`src/rtl/dac_bank.sv`:
```
// Multi-channel 1-bit audio DAC bank: double-buffered samples, slewed volume,
// and a first-order delta-sigma modulator per channel gated by a volume duty pattern.
module dac_bank #(
    parameter int CHANNELS = 4,
    parameter int DATA_W   = 8,
    parameter int VOL_W    = 6,
    parameter int VOL_STEP = 31,
    parameter int RAMP_DIV = 256,
    localparam int CHN_W   = (CHANNELS > 1) ? $clog2(CHANNELS) : 1,
    localparam int WD_W    = (DATA_W > VOL_W) ? DATA_W : VOL_W
) (
    input  logic                clk32,
    input  logic                rst_n,
    input  logic                wr_en,
    input  logic                wr_vol,
    input  logic [CHN_W-1:0]    wr_chn,
    input  logic [WD_W-1:0]     wr_data,
    input  logic                sync_en,
    input  logic                sample_tick,
    output logic [CHANNELS-1:0] dac_out,
    output logic                ramp_busy
);
    localparam int PRE_W = (RAMP_DIV > 1) ? $clog2(RAMP_DIV) : 1;

    logic [PRE_W-1:0]    pre_q, pre_d;
    logic [VOL_W-1:0]    vol_cnt_q, vol_cnt_d;
    logic                busy_q, busy_d;
    logic                wrap;
    logic                commit;
    logic [CHANNELS-1:0] mismatch;

    assign wrap      = (pre_q == PRE_W'(RAMP_DIV - 1));
    assign commit    = sync_en && sample_tick;
    assign pre_d     = wrap ? '0 : pre_q + 1'b1;
    assign vol_cnt_d = vol_cnt_q + VOL_W'(VOL_STEP);
    assign busy_d    = |mismatch;

    always_ff @(posedge clk32 or negedge rst_n) begin
        if (!rst_n) begin
            pre_q     <= '0;
            vol_cnt_q <= '0;
            busy_q    <= 1'b0;
        end else begin
            pre_q     <= pre_d;
            vol_cnt_q <= vol_cnt_d;
            busy_q    <= busy_d;
        end
    end

    assign ramp_busy = busy_q;

    for (genvar gi = 0; gi < CHANNELS; gi++) begin : g_chan
        logic [DATA_W-1:0] pend_q, pend_d, smp_q, smp_d, acc_q, acc_d;
        logic [VOL_W-1:0]  tgt_q, tgt_d, cur_q, cur_d;
        logic              en_q, en_d, tgl_q, tgl_d, mod_q, mod_d, dac_q;
        logic [DATA_W:0]   sum;
        logic              sel, smp_wr, vol_wr;

        // Only in-range channel numbers can match, so writes past CHANNELS fall away.
        assign sel    = wr_en && (wr_chn == CHN_W'(gi));
        assign smp_wr = sel && !wr_vol;
        assign vol_wr = sel && wr_vol;
        assign sum    = {1'b0, acc_q} + {1'b0, smp_q};

        always_comb begin
            pend_d = smp_wr ? wr_data[DATA_W-1:0] : pend_q;
            smp_d  = smp_q;
            if (commit) begin
                smp_d = pend_d;
            end else if (!sync_en && smp_wr) begin
                smp_d = wr_data[DATA_W-1:0];
            end

            tgt_d = vol_wr ? wr_data[VOL_W-1:0] : tgt_q;
            cur_d = cur_q;
            if (wrap && (cur_q < tgt_q)) begin
                cur_d = cur_q + 1'b1;
            end else if (wrap && (cur_q > tgt_q)) begin
                cur_d = cur_q - 1'b1;
            end

            en_d = (vol_cnt_q < cur_q) || (&cur_q);

            // Gated-off cycles emit an alternating pattern, i.e. midscale.
            if (en_q) begin
                acc_d = sum[DATA_W-1:0];
                tgl_d = 1'b0;
                mod_d = sum[DATA_W];
            end else begin
                acc_d = acc_q;
                tgl_d = ~tgl_q;
                mod_d = ~tgl_q;
            end
        end

        always_ff @(posedge clk32 or negedge rst_n) begin
            if (!rst_n) begin
                pend_q <= '0;
                smp_q  <= '0;
                acc_q  <= '0;
                tgt_q  <= '0;
                cur_q  <= '0;
                en_q   <= 1'b0;
                tgl_q  <= 1'b0;
                mod_q  <= 1'b0;
                dac_q  <= 1'b0;
            end else begin
                pend_q <= pend_d;
                smp_q  <= smp_d;
                acc_q  <= acc_d;
                tgt_q  <= tgt_d;
                cur_q  <= cur_d;
                en_q   <= en_d;
                tgl_q  <= tgl_d;
                mod_q  <= mod_d;
                dac_q  <= mod_q;
            end
        end

        assign mismatch[gi] = (cur_q != tgt_q);
        assign dac_out[gi]  = dac_q;
    end

endmodule
```
`config.mk`:
```
export PLATFORM = ihp-sg13g2
export DESIGN_NAME = dac_bank
export DESIGN_NICKNAME = d
export VERILOG_FILES = /design/src/rtl/dac_bank.sv
export SDC_FILE = /design/constraint.sdc
export NUM_CORES = 1
export LEC_CHECK = 0
export BUFFER_PORTS_ARGS = -buffer_cell sg13g2_buf_2
export CORE_UTILIZATION = 60
export CTS_BUF_LIST = sg13g2_buf_16
export CTS_CLUSTER_DIAMETER = 200
export DETAILED_ROUTE_END_ITERATION = 16
export GPL_TIMING_DRIVEN = 0
export PLACE_DENSITY = 0.84
export RECOVER_POWER = 100
export SLEW_MARGIN = 20
export SYNTH_ARGS = -nofsm -noshare
export SYNTH_HDL_FRONTEND = slang
export SYNTH_SLANG_ARGS = --single-unit
export TNS_END_PERCENT = 50
```
`constraint.sdc`:
```
create_clock -name clk32 -period 2.8 [get_ports clk32]
set_input_delay 0.56 -clock clk32 [delete_from_list [all_inputs] [get_ports clk32]]
set_output_delay 0.56 -clock clk32 [all_outputs]
set_load 0.05 [all_outputs]
```
==> impl_metrics.py, run 1 <==
metrics = {
    "worst_setup_path": {
        "r2r_slack_ps": 1060,
        "worst_path_largest_cell_delay_ps": 350,
        "crit_cells": 10,
        "critPathLaunchType": "register",
        "reg2reg_from": "g_chan[1].cur_q[0]",
        "worst-path-max-fanout": 8,
        "crit_path_end_kind": "register",
        "cpMostUsedCell": "buf_1",
        "path_class": "reg -> reg",
        "rr_endpoint": "g_chan[1].cur_q[4]",
        "cp.arrival_ps": 1900,
        "worst_ep_required_time_ps": 2970,
        "rr_worst_depth": 10,
        "worst-path-buf-inv": 3,
        "crit_path_cell_trace": "buf_1, buf_1, nand2b_1, nand4_1, nor4_1, nand2b_1, buf_1, nor3_1, mux2_1, xor2_1",
        "crit_slowest_cell": "nor4_1",
        "crit_family": "simple AND/OR/NAND/NOR gates",
    },
    "grt": {
        "use_metal3_pct": 14.8,
        "use_metal4_pct": 0.156,
        "overflow": 0,
        "grt_busiest_layer": "Metal2",
        "grt_pass1_vias": 8014,
        "grt_pass1_wl_um": 51700,
        "antenna_found_initial": 0,
        "grt_usage_pct": 10.2,
        "grt_max_degree": 17,
        "metal2_usage_pct": 27.2,
    },
    "detailed_routing": {
        "routed_via_density": 6.65,
        "finalWirelength_um": 32000,
        "drc": 0,
        "drtIter0Drc": 614,
        "post_drt_wl_per_cell_um": 26.0,
        "num_vias": 8171,
        "ant_nets": 0,
        "drt_pass1_iterations": 5,
    },
    "sta": {
        "slew_viol_final": 0,
        "finClkSkew_ps": 11.2,
        "fin_crit_ps": 1740,
        "rsz0062_at_grt": "false",
        "hold_viol": 0,
        "setup_violations": 0,
        "slew_headroom_pct": 78.5,
        "worst_slew_pin_slew_ps": 540,
        "fanout_violations": 1,
        "timing.final.crit_share_pct": 62.1,
        "fmax_mhz": 575,
    },
    "cts": {
        "clk_path_buf_depth": 3,
        "htreeDepth": 5,
        "cts_resized": 0,
        "numCtsBuffers": 49,
        "root_buffer": "buf_16",
        "cts_sinks": 175,
        "clkTransAtPathRegs_ps": 20,
        "cts_tree": "built",
        "postCtsSetupBuffers": 0,
        "cts_hold_buf": 0,
        "clk_latency_ps": 290,
    },
    "final_layout": {
        "fillCellCount": 1234,
        "fin_util_pct": 70.8,
        "n_antenna_cell": 0,
        "drive_gt1_share_pct": 5.13,
        "fin_nets": 1232,
        "syn2layout_area_growth_pct": 16.5,
    },
    "logic_synthesis": {
        "yosysSeqAreaShare_pct": 48.5,
        "synth_cells": 1076,
        "avgSynthCellArea_sq_um": 16.4,
        "synth_area_sq_um": 17700,
        "synth_seq_cells": 175,
        "synth_area_leaders": "dfrbpq_1, mux2_1, nand2_1, xnor2_1, nand3_1",
        "synth-main-ff-cell": "dfrbpq_1",
        "yosys.area.top_type_share_pct": 48.5,
        "synth_largest_area_cell": "dfrbpq_1",
        "synth_common_cells": "dfrbpq_1, nand2_1, buf_1, nand3_1",
        "yosysWarnings": 1,
        "synth_most_common_cell": "dfrbpq_1",
        "synth.distinct_cells": 33,
        "syn_nets": 1092,
    },
    "power": {
        "power_mw": 7.83,
        "power-per-cell-area_nw_per_um2": 380,
        "p_leak_nw": 697,
        "vdd_drop_max_mv": 6.11,
    },
    "worst_hold_path": {
        "hold_end": "g_chan[3].dac_q",
        "hp-start": "g_chan[3].mod_q",
        "hp-class": "reg -> reg",
        "holdPathStages": 0,
    },
    "floorplanning": {
        "die_y_um": 207,
        "io_pins": 21,
        "tap-cell-count": 0,
        "core.rowCount": 45,
        "initial_utilization_pct": 60.8,
        "die_area_sq_um": 42700,
        "die_w_um": 207,
        "coreArea_sq_um": 29100,
    },
    "run_status": {
        "failed_checks": "max-fanout violations",
        "status": "finished, violations left",
    },
    "placed_design": {
        "dp_hpwl_um": 22000,
        "place_congestion": 0.440,
        "place.port_buffers": 17,
    },
    "flow_run": {
        "maxCapViolCount": 0,
    },
}
registers in the layout, indices dropped and copies added, names as in the netlist:
| signal | cells |
|---|---|
| g_chan.tgl_q | 4 |
| g_chan.pend_q | 32 |
| g_chan.mod_q | 4 |
| pre_q | 8 |
| vol_cnt_q | 6 |
| g_chan.smp_q | 32 |
| g_chan.en_q | 4 |
| ramp_busy | 1 |
| g_chan.dac_q | 4 |
| g_chan.cur_q | 24 |
| g_chan.tgt_q | 24 |
| g_chan.acc_q | 32 |
layer usage:
metal	vias up	part of all wire [%]	routed length [um]
Metal5	-	0.053	17
Metal4	2	5.3	1710
Metal3	278	41	13000
Metal2	3762	54	17300
Metal1	4129	-	-
how the worst max path moves through the flow:
stage / slack, ps / endpoint / from
finish: 1060 / g_chan[1].cur_q[4] / g_chan[1].cur_q[0]
global route: 800 / g_chan[2].cur_q[3] / pre_q[0]
CTS: 1080 / g_chan[1].cur_q[1] / g_chan[1].cur_q[0]
detailed placement: 980 / g_chan[0].pend_q[5] / wr_chn[1]
global placement: -130 / g_chan[3].dac_q / rst_n
floorplan: 1400 / g_chan[0].pend_q[0] / wr_chn[1]
final cells by class:
class / instances / area (sq um) / area share [%]
Clock inverter: 15 / 81.6 / 0.397
Multi-Input combinational cell: 772 / 8150 / 39.6
Timing Repair Buffer: 89 / 660 / 3.21
Clock buffer: 49 / 2220 / 10.8
Sequential cell: 175 / 8570 / 41.6
Inverter: 43 / 234 / 1.14
Buffer: 86 / 664 / 3.23
power by group:
| part | switching [mW] | internal, mW |
|---|---|---|
| clock network | 0.976 | 2.55 |
| registers | 0.120 | 3.68 |
| logic | 0.266 | 0.234 |
| total | 1.36 | 6.46 |
through the flow:
stage               worst slack [ps]  area [sq um]  TNS, ps  instances  hold slack (ps)
floorplan                       1400         17700        0       1076              184
global placement                -133         17800   -12160       1093              185
detailed placement               984         18300        0       1165              185
CTS                             1080         20600        0       1229              191
global route                     798         20600        0       1229              197
finish                          1060         20600        0       1229              192
cell families (layout without fill, tap and decap cells):
group,count (synthesis),in the layout,synth area share (%)
buffers and inverters,129,282,5.18
XOR/XNOR,87,87,7.15
multiplexers,61,61,6.26
flip-flops,175,175,48.5
AND/OR/NAND/NOR,448,448,22.3
AO/OA/AOI/OAI,176,176,10.6
placed cells by master (no fill, tap or decap):
cell,Yosys,routed
and4_1,5,5
dfrbpq_1,175,175
a22oi_1,23,23
or3_1,5,5
nand4_1,27,27
and3_1,11,11
or2_1,18,18
xnor2_1,59,59
xor2_1,28,28
a21oi_1,46,49
nand2_1,128,128
a221oi_1,24,24
dlygate4sd3_1,0,1
buf_16,0,49
nor4_1,7,7
a21o_1,26,26
nand2b_1,38,39
and2_1,17,17
nor2b_1,17,17
buf_1,77,160
buf_4,2,1
buf_8,2,1
o21ai_1,54,54
nor2_1,61,62
mux2_1,61,61
inv_1,43,58
buf_2,5,12
nand3_1,77,77
or4_1,3,3
nor3_1,22,23
nand3b_1,9,9
No activity file was read; power rests on OpenSTA's default activity.
==> run 2: changes to the inputs <==
- clock period: 2.8 -> 1.6 ns (I/O delays scaled with it)
==> run 2 against run 1 <==
Against the previous run:
- the flow still finishes with violations (max-fanout violations)
- first-iteration DRC count increased by 12%
- register-to-register slack got worse by 1000 ps
- count of clock-buffer cells in the layout unchanged
- clock skew about the same
- routed wire length increased by 0.86%
- critical path depth decreased by 1
- design area increased by 0.64%
- global-route usage unchanged
- sequential share of layout area decreased by 0.27 points
- sequential power increased by 75%
- largest cell class unchanged
==> impl_metrics.py, run 2 (same netlist as run 1, synthesis figures left out) <==
metrics = {
    "final_layout": {
        "fin_util_pct": 71.3,
        "syn2layout_area_growth_pct": 17.3,
        "drive_gt1_share_pct": 6.64,
        "layout_commonest_cell": "dfrbpq_1",
        "fillCellCount": 1209,
        "n_antenna_cell": 0,
        "final_area_sq_um": 20700,
        "fin_cells": 1235,
        "layout_common_cells": "dfrbpq_1, buf_1, nand2_1",
        "reg_top3": "g_chan.acc_q: 32 flops, g_chan.pend_q: 32 flops, g_chan.smp_q: 32 flops",
        "fin_nets": 1238,
    },
    "sta": {
        "fanout_violations": 1,
        "setup_ws_ps": 64.4,
        "timing.final.crit_share_pct": 96.0,
        "worst_slew_pin_slew_ps": 546,
        "slew_viol_final": 0,
        "setup_violations": 0,
        "hold_viol": 0,
        "rsz0062_at_grt": "true",
        "fin_crit_ps": 1540,
        "slew_headroom_pct": 78.2,
        "fin_tns_setup_ps": 0,
        "fmax_mhz": 651,
        "finClkSkew_ps": 11.6,
    },
    "cts": {
        "numCtsBuffers": 49,
        "cts_sinks": 175,
        "clk_latency_ps": 290,
        "htreeDepth": 5,
        "cts_hold_buf": 0,
        "cts_tree": "built",
        "clk_path_buf_depth": 3,
        "clkTransAtPathRegs_ps": 20,
        "root_buffer": "buf_16",
    },
    "floorplanning": {
        "io_pins": 21,
        "coreArea_sq_um": 29100,
        "tap-cell-count": 0,
        "core.rowCount": 45,
        "initial_utilization_pct": 60.8,
        "die_y_um": 207,
        "die_w_um": 207,
        "die_area_sq_um": 42700,
    },
    "placed_design": {
        "place.port_buffers": 17,
        "place_congestion": 0.440,
        "dp_hpwl_um": 22000,
        "place_area_sq_um": 18300,
        "place_worst_setup_slack_ps": -101,
        "place_inst": 1165,
    },
    "detailed_routing": {
        "routed_via_density": 6.61,
        "ant_nets": 0,
        "drc": 0,
        "num_vias": 8169,
        "post_drt_wl_per_cell_um": 26.1,
        "drtIter0Drc": 689,
        "drt_pass1_iterations": 5,
        "finalWirelength_um": 32200,
    },
    "worst_setup_path": {
        "worst-path-buf-inv": 2,
        "worst_path_largest_cell_delay_ps": 200,
        "critPathLaunchType": "register",
        "crit_slowest_cell": "dfrbpq_1",
        "crit_path_cell_trace": "nand2_1, o21ai_1, a21oi_1, a21o_1, buf_1, buf_1, nand4_1, nand4_1, or4_1",
        "cp.arrival_ps": 1710,
        "crit_family": "simple AND/OR/NAND/NOR gates",
        "worst-path-max-fanout": 8,
        "path_class": "reg -> reg",
        "worst_ep_required_time_ps": 1770,
        "crit_path_end_kind": "register",
    },
    "grt": {
        "grt_pass1_vias": 8014,
        "grt_max_degree": 17,
        "grt_usage_pct": 10.2,
        "grt_pass1_wl_um": 51700,
        "antenna_found_initial": 0,
        "overflow": 0,
    },
    "power": {
        "power.internal_mw": 11.3,
        "seq_power_share_pct": 48.5,
        "vdd_drop_max_mv": 12.7,
        "p_comb_share_pct": 6.4,
        "pwr-share-clk_pct": 45.1,
        "sw_frac_of_total_pct": 17.5,
        "power-per-cell-area_nw_per_um2": 662,
        "switching_power_mw": 2.39,
        "p_leak_nw": 694,
    },
    "run_status": {
        "status": "finished, violations left",
        "failed_checks": "max-fanout violations",
    },
    "worst_hold_path": {
        "hp-class": "reg -> reg",
    },
    "flow_run": {
        "maxCapViolCount": 0,
    },
}
## run 2: changes by cell type in the layout (fill, tap and decap cells not counted), moves of 2 or more
| cell | delta |
|---|---|
| a21oi_1 | -5 |
| buf_1 | -3 |
| buf_4 | +2 |
| a21oi_2 | +5 |
| buf_2 | +7 |
## run 2: worst paths after layout
path                                    startpoint                  to  slack [ps]  cells after the start
worst min-delay path               g_chan[3].mod_q     g_chan[3].dac_q         190                      0
min in group asynchronous                    rst_n      g_chan[2].en_q         610                      3
worst min register to register     g_chan[3].mod_q     g_chan[3].dac_q         190                      0
worst max-delay path            g_chan[0].smp_q[0]  g_chan[0].acc_q[7]          60                      9
worst max register to register  g_chan[0].smp_q[0]  g_chan[0].acc_q[7]          60                      9
max in group asynchronous                    rst_n  g_chan[3].acc_q[7]         420                      5
## run 2: final cells by class
class,count,area [sq um],area share (%)
clock buffers,49,2220,10.7
flip-flops and latches,175,8570,41.4
repair buffers,96,729,3.52
plain buffers,85,673,3.25
clock inverters,15,81.6,0.394
multi-input cells,772,8200,39.6
inverters,43,234,1.13
## run 2: what timing repair did
action                     in CTS  in global routing
setup endpoints to repair       5                 26
gates resized for setup         1                  8
setup buffers                   0                  7
pin swaps                       1                 10
cloned                          0                  0
## run 2: stage by stage
stage / hold WS [ps] / power [mW]
floorplan: 184 / 7.23
global placement: 185 / 7.47
detailed placement: 185 / 7.52
CTS: 191 / 13.7
global route: 197 / 14.0
finish: 191 / 13.7
## run 2: per-layer routing
layer / vias to the layer above / wire length, um / global-route usage [%]
Metal5: - / 47 / 0
Metal4: 6 / 1640 / 0.156
Metal2: 3750 / 17500 / 27.2
Metal1: 4135 / - / -
Metal3: 278 / 13000 / 14.8
## run 2: power by group through the flow
| stage | sequential (mW) | combinational, mW | clock, mW |
|---|---|---|---|
| finish | 6.65 | 0.884 | 6.18 |
| CTS | 6.64 | 0.875 | 6.19 |
| floorplan | 6.61 | 0.619 | 0 |
| global placement | 6.69 | 0.780 | 0 |
| detailed placement | 6.67 | 0.851 | 0 |
| global route | 6.68 | 0.969 | 6.40 |
## run 2: worst reg2reg max path, delay by kind of cell, from the launching register on
kind / cells / stage delay [ps]
AND/OR/NAND/NOR: 4 / 550
AO/OA/AOI/OAI: 3 / 430
buffers and inverters: 2 / 230
flip-flops: 1 / 200
==> run 3: changes to the inputs <==
- ABC_AREA: not set -> 1
==> run 3 against run 2 <==
Against the previous run:
- the flow finishes with violations (max-fanout violations, negative setup slack)
- critical path depth grew 7
- critical path type unchanged
- global-route usage grew 0.73 points
- via count rose by 1.1%
- cell count is 6.4% higher
- power down 0.58%
- highest routed layer is now Metal4
- non-clock buffer count increased by 5
- worst hold slack got worse by 1.9 ps
- routed wire length rose by 0.42%
- setup slack got worse by 130 ps
==> impl_metrics.py, run 3 <==
metrics = {
    "run_status": {
        "status": "finished, violations left",
        "failed_checks": "max-fanout violations, negative setup slack",
    },
    "cts": {
        "numCtsBuffers": 49,
        "htreeDepth": 5,
        "clkTransAtPathRegs_ps": 20,
        "root_buffer": "buf_16",
        "clk_path_buf_depth": 3,
        "clk_latency_ps": 290,
        "cts_sinks": 175,
        "cts_tree": "built",
    },
    "detailed_routing": {
        "routed_via_density": 6.28,
        "drtIter0Drc": 466,
        "drc": 0,
        "ant_nets": 0,
        "num_vias": 8255,
        "finalWirelength_um": 32400,
        "wl_metal2_um": 16600,
        "post_drt_wl_per_cell_um": 24.6,
        "routed-wl-metal3_um": 13400,
        "drt_pass1_iterations": 5,
        "metal4_length_um": 2350,
    },
    "grt": {
        "antenna_found_initial": 0,
        "grt_pass1_vias": 7893,
        "grt_usage_pct": 10.9,
        "grt_pass1_wl_um": 51700,
        "grt_max_degree": 17,
        "overflow": 0,
    },
    "floorplanning": {
        "coreArea_sq_um": 27000,
        "initial_utilization_pct": 61.7,
        "tap-cell-count": 0,
        "die_area_sq_um": 40600,
        "core.rowCount": 43,
        "die_y_um": 202,
        "io_pins": 21,
        "die_w_um": 202,
    },
    "final_layout": {
        "fin_cells": 1314,
        "n_antenna_cell": 0,
        "layout_common_cells": "nand2_1, dfrbpq_1, buf_1",
        "fin_util_pct": 74.5,
        "syn2layout_area_growth_pct": 20.8,
        "reg_top3": "g_chan.acc_q: 32 flops, g_chan.pend_q: 32 flops, g_chan.smp_q: 32 flops",
        "fillCellCount": 1071,
        "drive_gt1_share_pct": 10.1,
        "fin_nets": 1317,
        "layout_commonest_cell": "nand2_1",
    },
    "worst_setup_path": {
        "crit_start": "pre_q[2]",
        "critPathLaunchType": "register",
        "worst_path_largest_cell_delay_ps": 200,
        "worst-path-max-fanout": 5,
        "crit_slowest_cell": "dfrbpq_2",
        "worst_ep_required_time_ps": 1770,
        "cp.arrival_ps": 1830,
        "worst-path-buf-inv": 3,
        "crit_path_cell_trace": "inv_4, nor3_2, nand3_1, buf_4, nor2_2, nand2_2, buf_1, nor2_2, nor2_2, a21oi_2, nand2_2, nand3_1, nand3_1, nand2_1, nand2_2, xnor2_1",
        "crit_family": "simple AND/OR/NAND/NOR gates",
        "path_class": "reg -> reg",
        "crit_path_end_kind": "register",
        "reg2reg_from": "pre_q[2]",
    },
    "sta": {
        "rsz0062_at_grt": "true",
        "timing.final.crit_share_pct": 104,
        "slew_viol_final": 0,
        "setup_violations": 6,
        "fin_crit_ps": 1670,
        "fmax_mhz": 600,
        "setup_ws_ps": -67.4,
        "slew_headroom_pct": 86.6,
        "fanout_violations": 1,
        "worst_slew_pin_slew_ps": 336,
        "finClkSkew_ps": 6.10,
        "hold_viol": 0,
    },
    "logic_synthesis": {
        "yosys.area.top_type_share_pct": 51.5,
        "synth.distinct_cells": 28,
        "synth_largest_area_cell": "dfrbpq_1",
        "synth_seq_cells": 175,
        "yosysSeqAreaShare_pct": 51.5,
        "avgSynthCellArea_sq_um": 15.0,
        "synth_area_sq_um": 16600,
        "syn_nets": 1129,
        "synth_most_common_cell": "nand2_1",
        "synth_area_leaders": "dfrbpq_1, nand2_1, o21ai_1, xnor2_1, nor2_1",
        "synth-main-ff-cell": "dfrbpq_1",
        "synth_common_cells": "nand2_1, dfrbpq_1, nor2_1, o21ai_1, inv_1",
        "synth_cells": 1113,
        "yosysWarnings": 1,
    },
    "placed_design": {
        "place.port_buffers": 20,
        "dp_hpwl_um": 21000,
        "place_inst": 1190,
        "place_congestion": 0.465,
        "place_worst_setup_slack_ps": -210,
    },
    "power": {
        "power-per-cell-area_nw_per_um2": 678,
        "p_leak_nw": 602,
        "vdd_drop_max_mv": 6.15,
        "power_mw": 13.6,
    },
    "worst_hold_path": {
        "hp-class": "reg -> reg",
        "hp-start": "g_chan[0].mod_q",
    },
    "flow_run": {
        "maxCapViolCount": 0,
    },
}
-- run 3: cell count changes after synthesis, moves of 17 or more --
cell	previous run	this run
nand2_1	128	324
mux2_1	61	0
o21ai_1	54	94
nor2_1	61	98
inv_1	43	77
buf_1	77	44
nand2b_1	38	14
nand4_1	27	3
a221oi_1	24	2
or2_1	18	0
nand3_1	77	60
-- run 3: area by class of cell --
cell class | instances | area, sq um | share of cell area [%]
Multi-Input combinational cell | 808 | 7300 | 36.3
Buffer | 45 | 357 | 1.78
Sequential cell | 175 | 8580 | 42.7
Clock inverter | 15 | 81.6 | 0.406
Inverter | 81 | 463 | 2.30
Clock buffer | 49 | 2220 | 11.0
Timing Repair Buffer | 141 | 1100 | 5.48
-- run 3: worst reg2reg max path, stage by stage (launching register included) --
cell      delay (ps)
dfrbpq_2         200
inv_4             30
nor3_2           100
nand3_1          100
buf_4            100
nor2_2            60
nand2_2          120
buf_1            110
nor2_2           130
nor2_2            80
a21oi_2           90
nand2_2           60
nand3_1           70
nand3_1           90
nand2_1           60
nand2_2           50
xnor2_1           80
-- run 3: power by group --
group | switching (mW) | internal [mW]
clock | 1.72 | 4.46
sequential | 0.198 | 6.42
combinational | 0.513 | 0.317
total | 2.43 | 11.2
-- run 3: through the flow --
| stage | area [sq um] | hold slack [ps] | setup TNS [ps] |
|---|---|---|---|
| 6_report | 20100 | 190 | -178 |
| 5_1_grt | 20100 | 192 | -2000 |
| 4_1_cts | 20000 | 190 | -233 |
| 3_5_place_dp | 17200 | 185 | -1980 |
| 3_3_place_gp | 16800 | 184 | -178620 |
| 2_1_floorplan | 16600 | 184 | 0 |
-- run 3: worst paths after layout --
| path | to | slack, ps | cells after the start |
|---|---|---|---|
| setup / recovery | g_chan[0].cur_q[5] | -70 | 16 |
| hold / removal | g_chan[0].dac_q | 190 | 0 |
| setup reg to reg | g_chan[0].cur_q[5] | -70 | 16 |
| hold reg to reg | g_chan[0].dac_q | 190 | 0 |
| max in group asynchronous | g_chan[1].pend_q[3] | 440 | 5 |
| min in group asynchronous | g_chan[1].cur_q[5] | 570 | 3 |
-- run 3: layer usage --
layer / GRT usage [%] / share of wire (%) / vias to the layer above
Metal4: 0.596 / 7.3 / 0
Metal5: 0 / 0 / -
Metal2: 28.2 / 51 / 3772
Metal1: - / - / 4094
Metal3: 16.2 / 41 / 389
-- run 3: timing repair --
item	CTS	global route
pin swaps	14	24
setup buffers	54	18
resized for setup	8	28
gates cloned	0	0
hold buffers	0	0
endpoints found under the setup margin	14	25
-- run 3: cell families after synthesis --
group           after synthesis  share of synthesized area, %
buf+inv                     130                          5.01
xor+xnor                     95                          8.28
simple gates                539                          25.1
flops                       175                          51.5
compound gates              174                          10.1
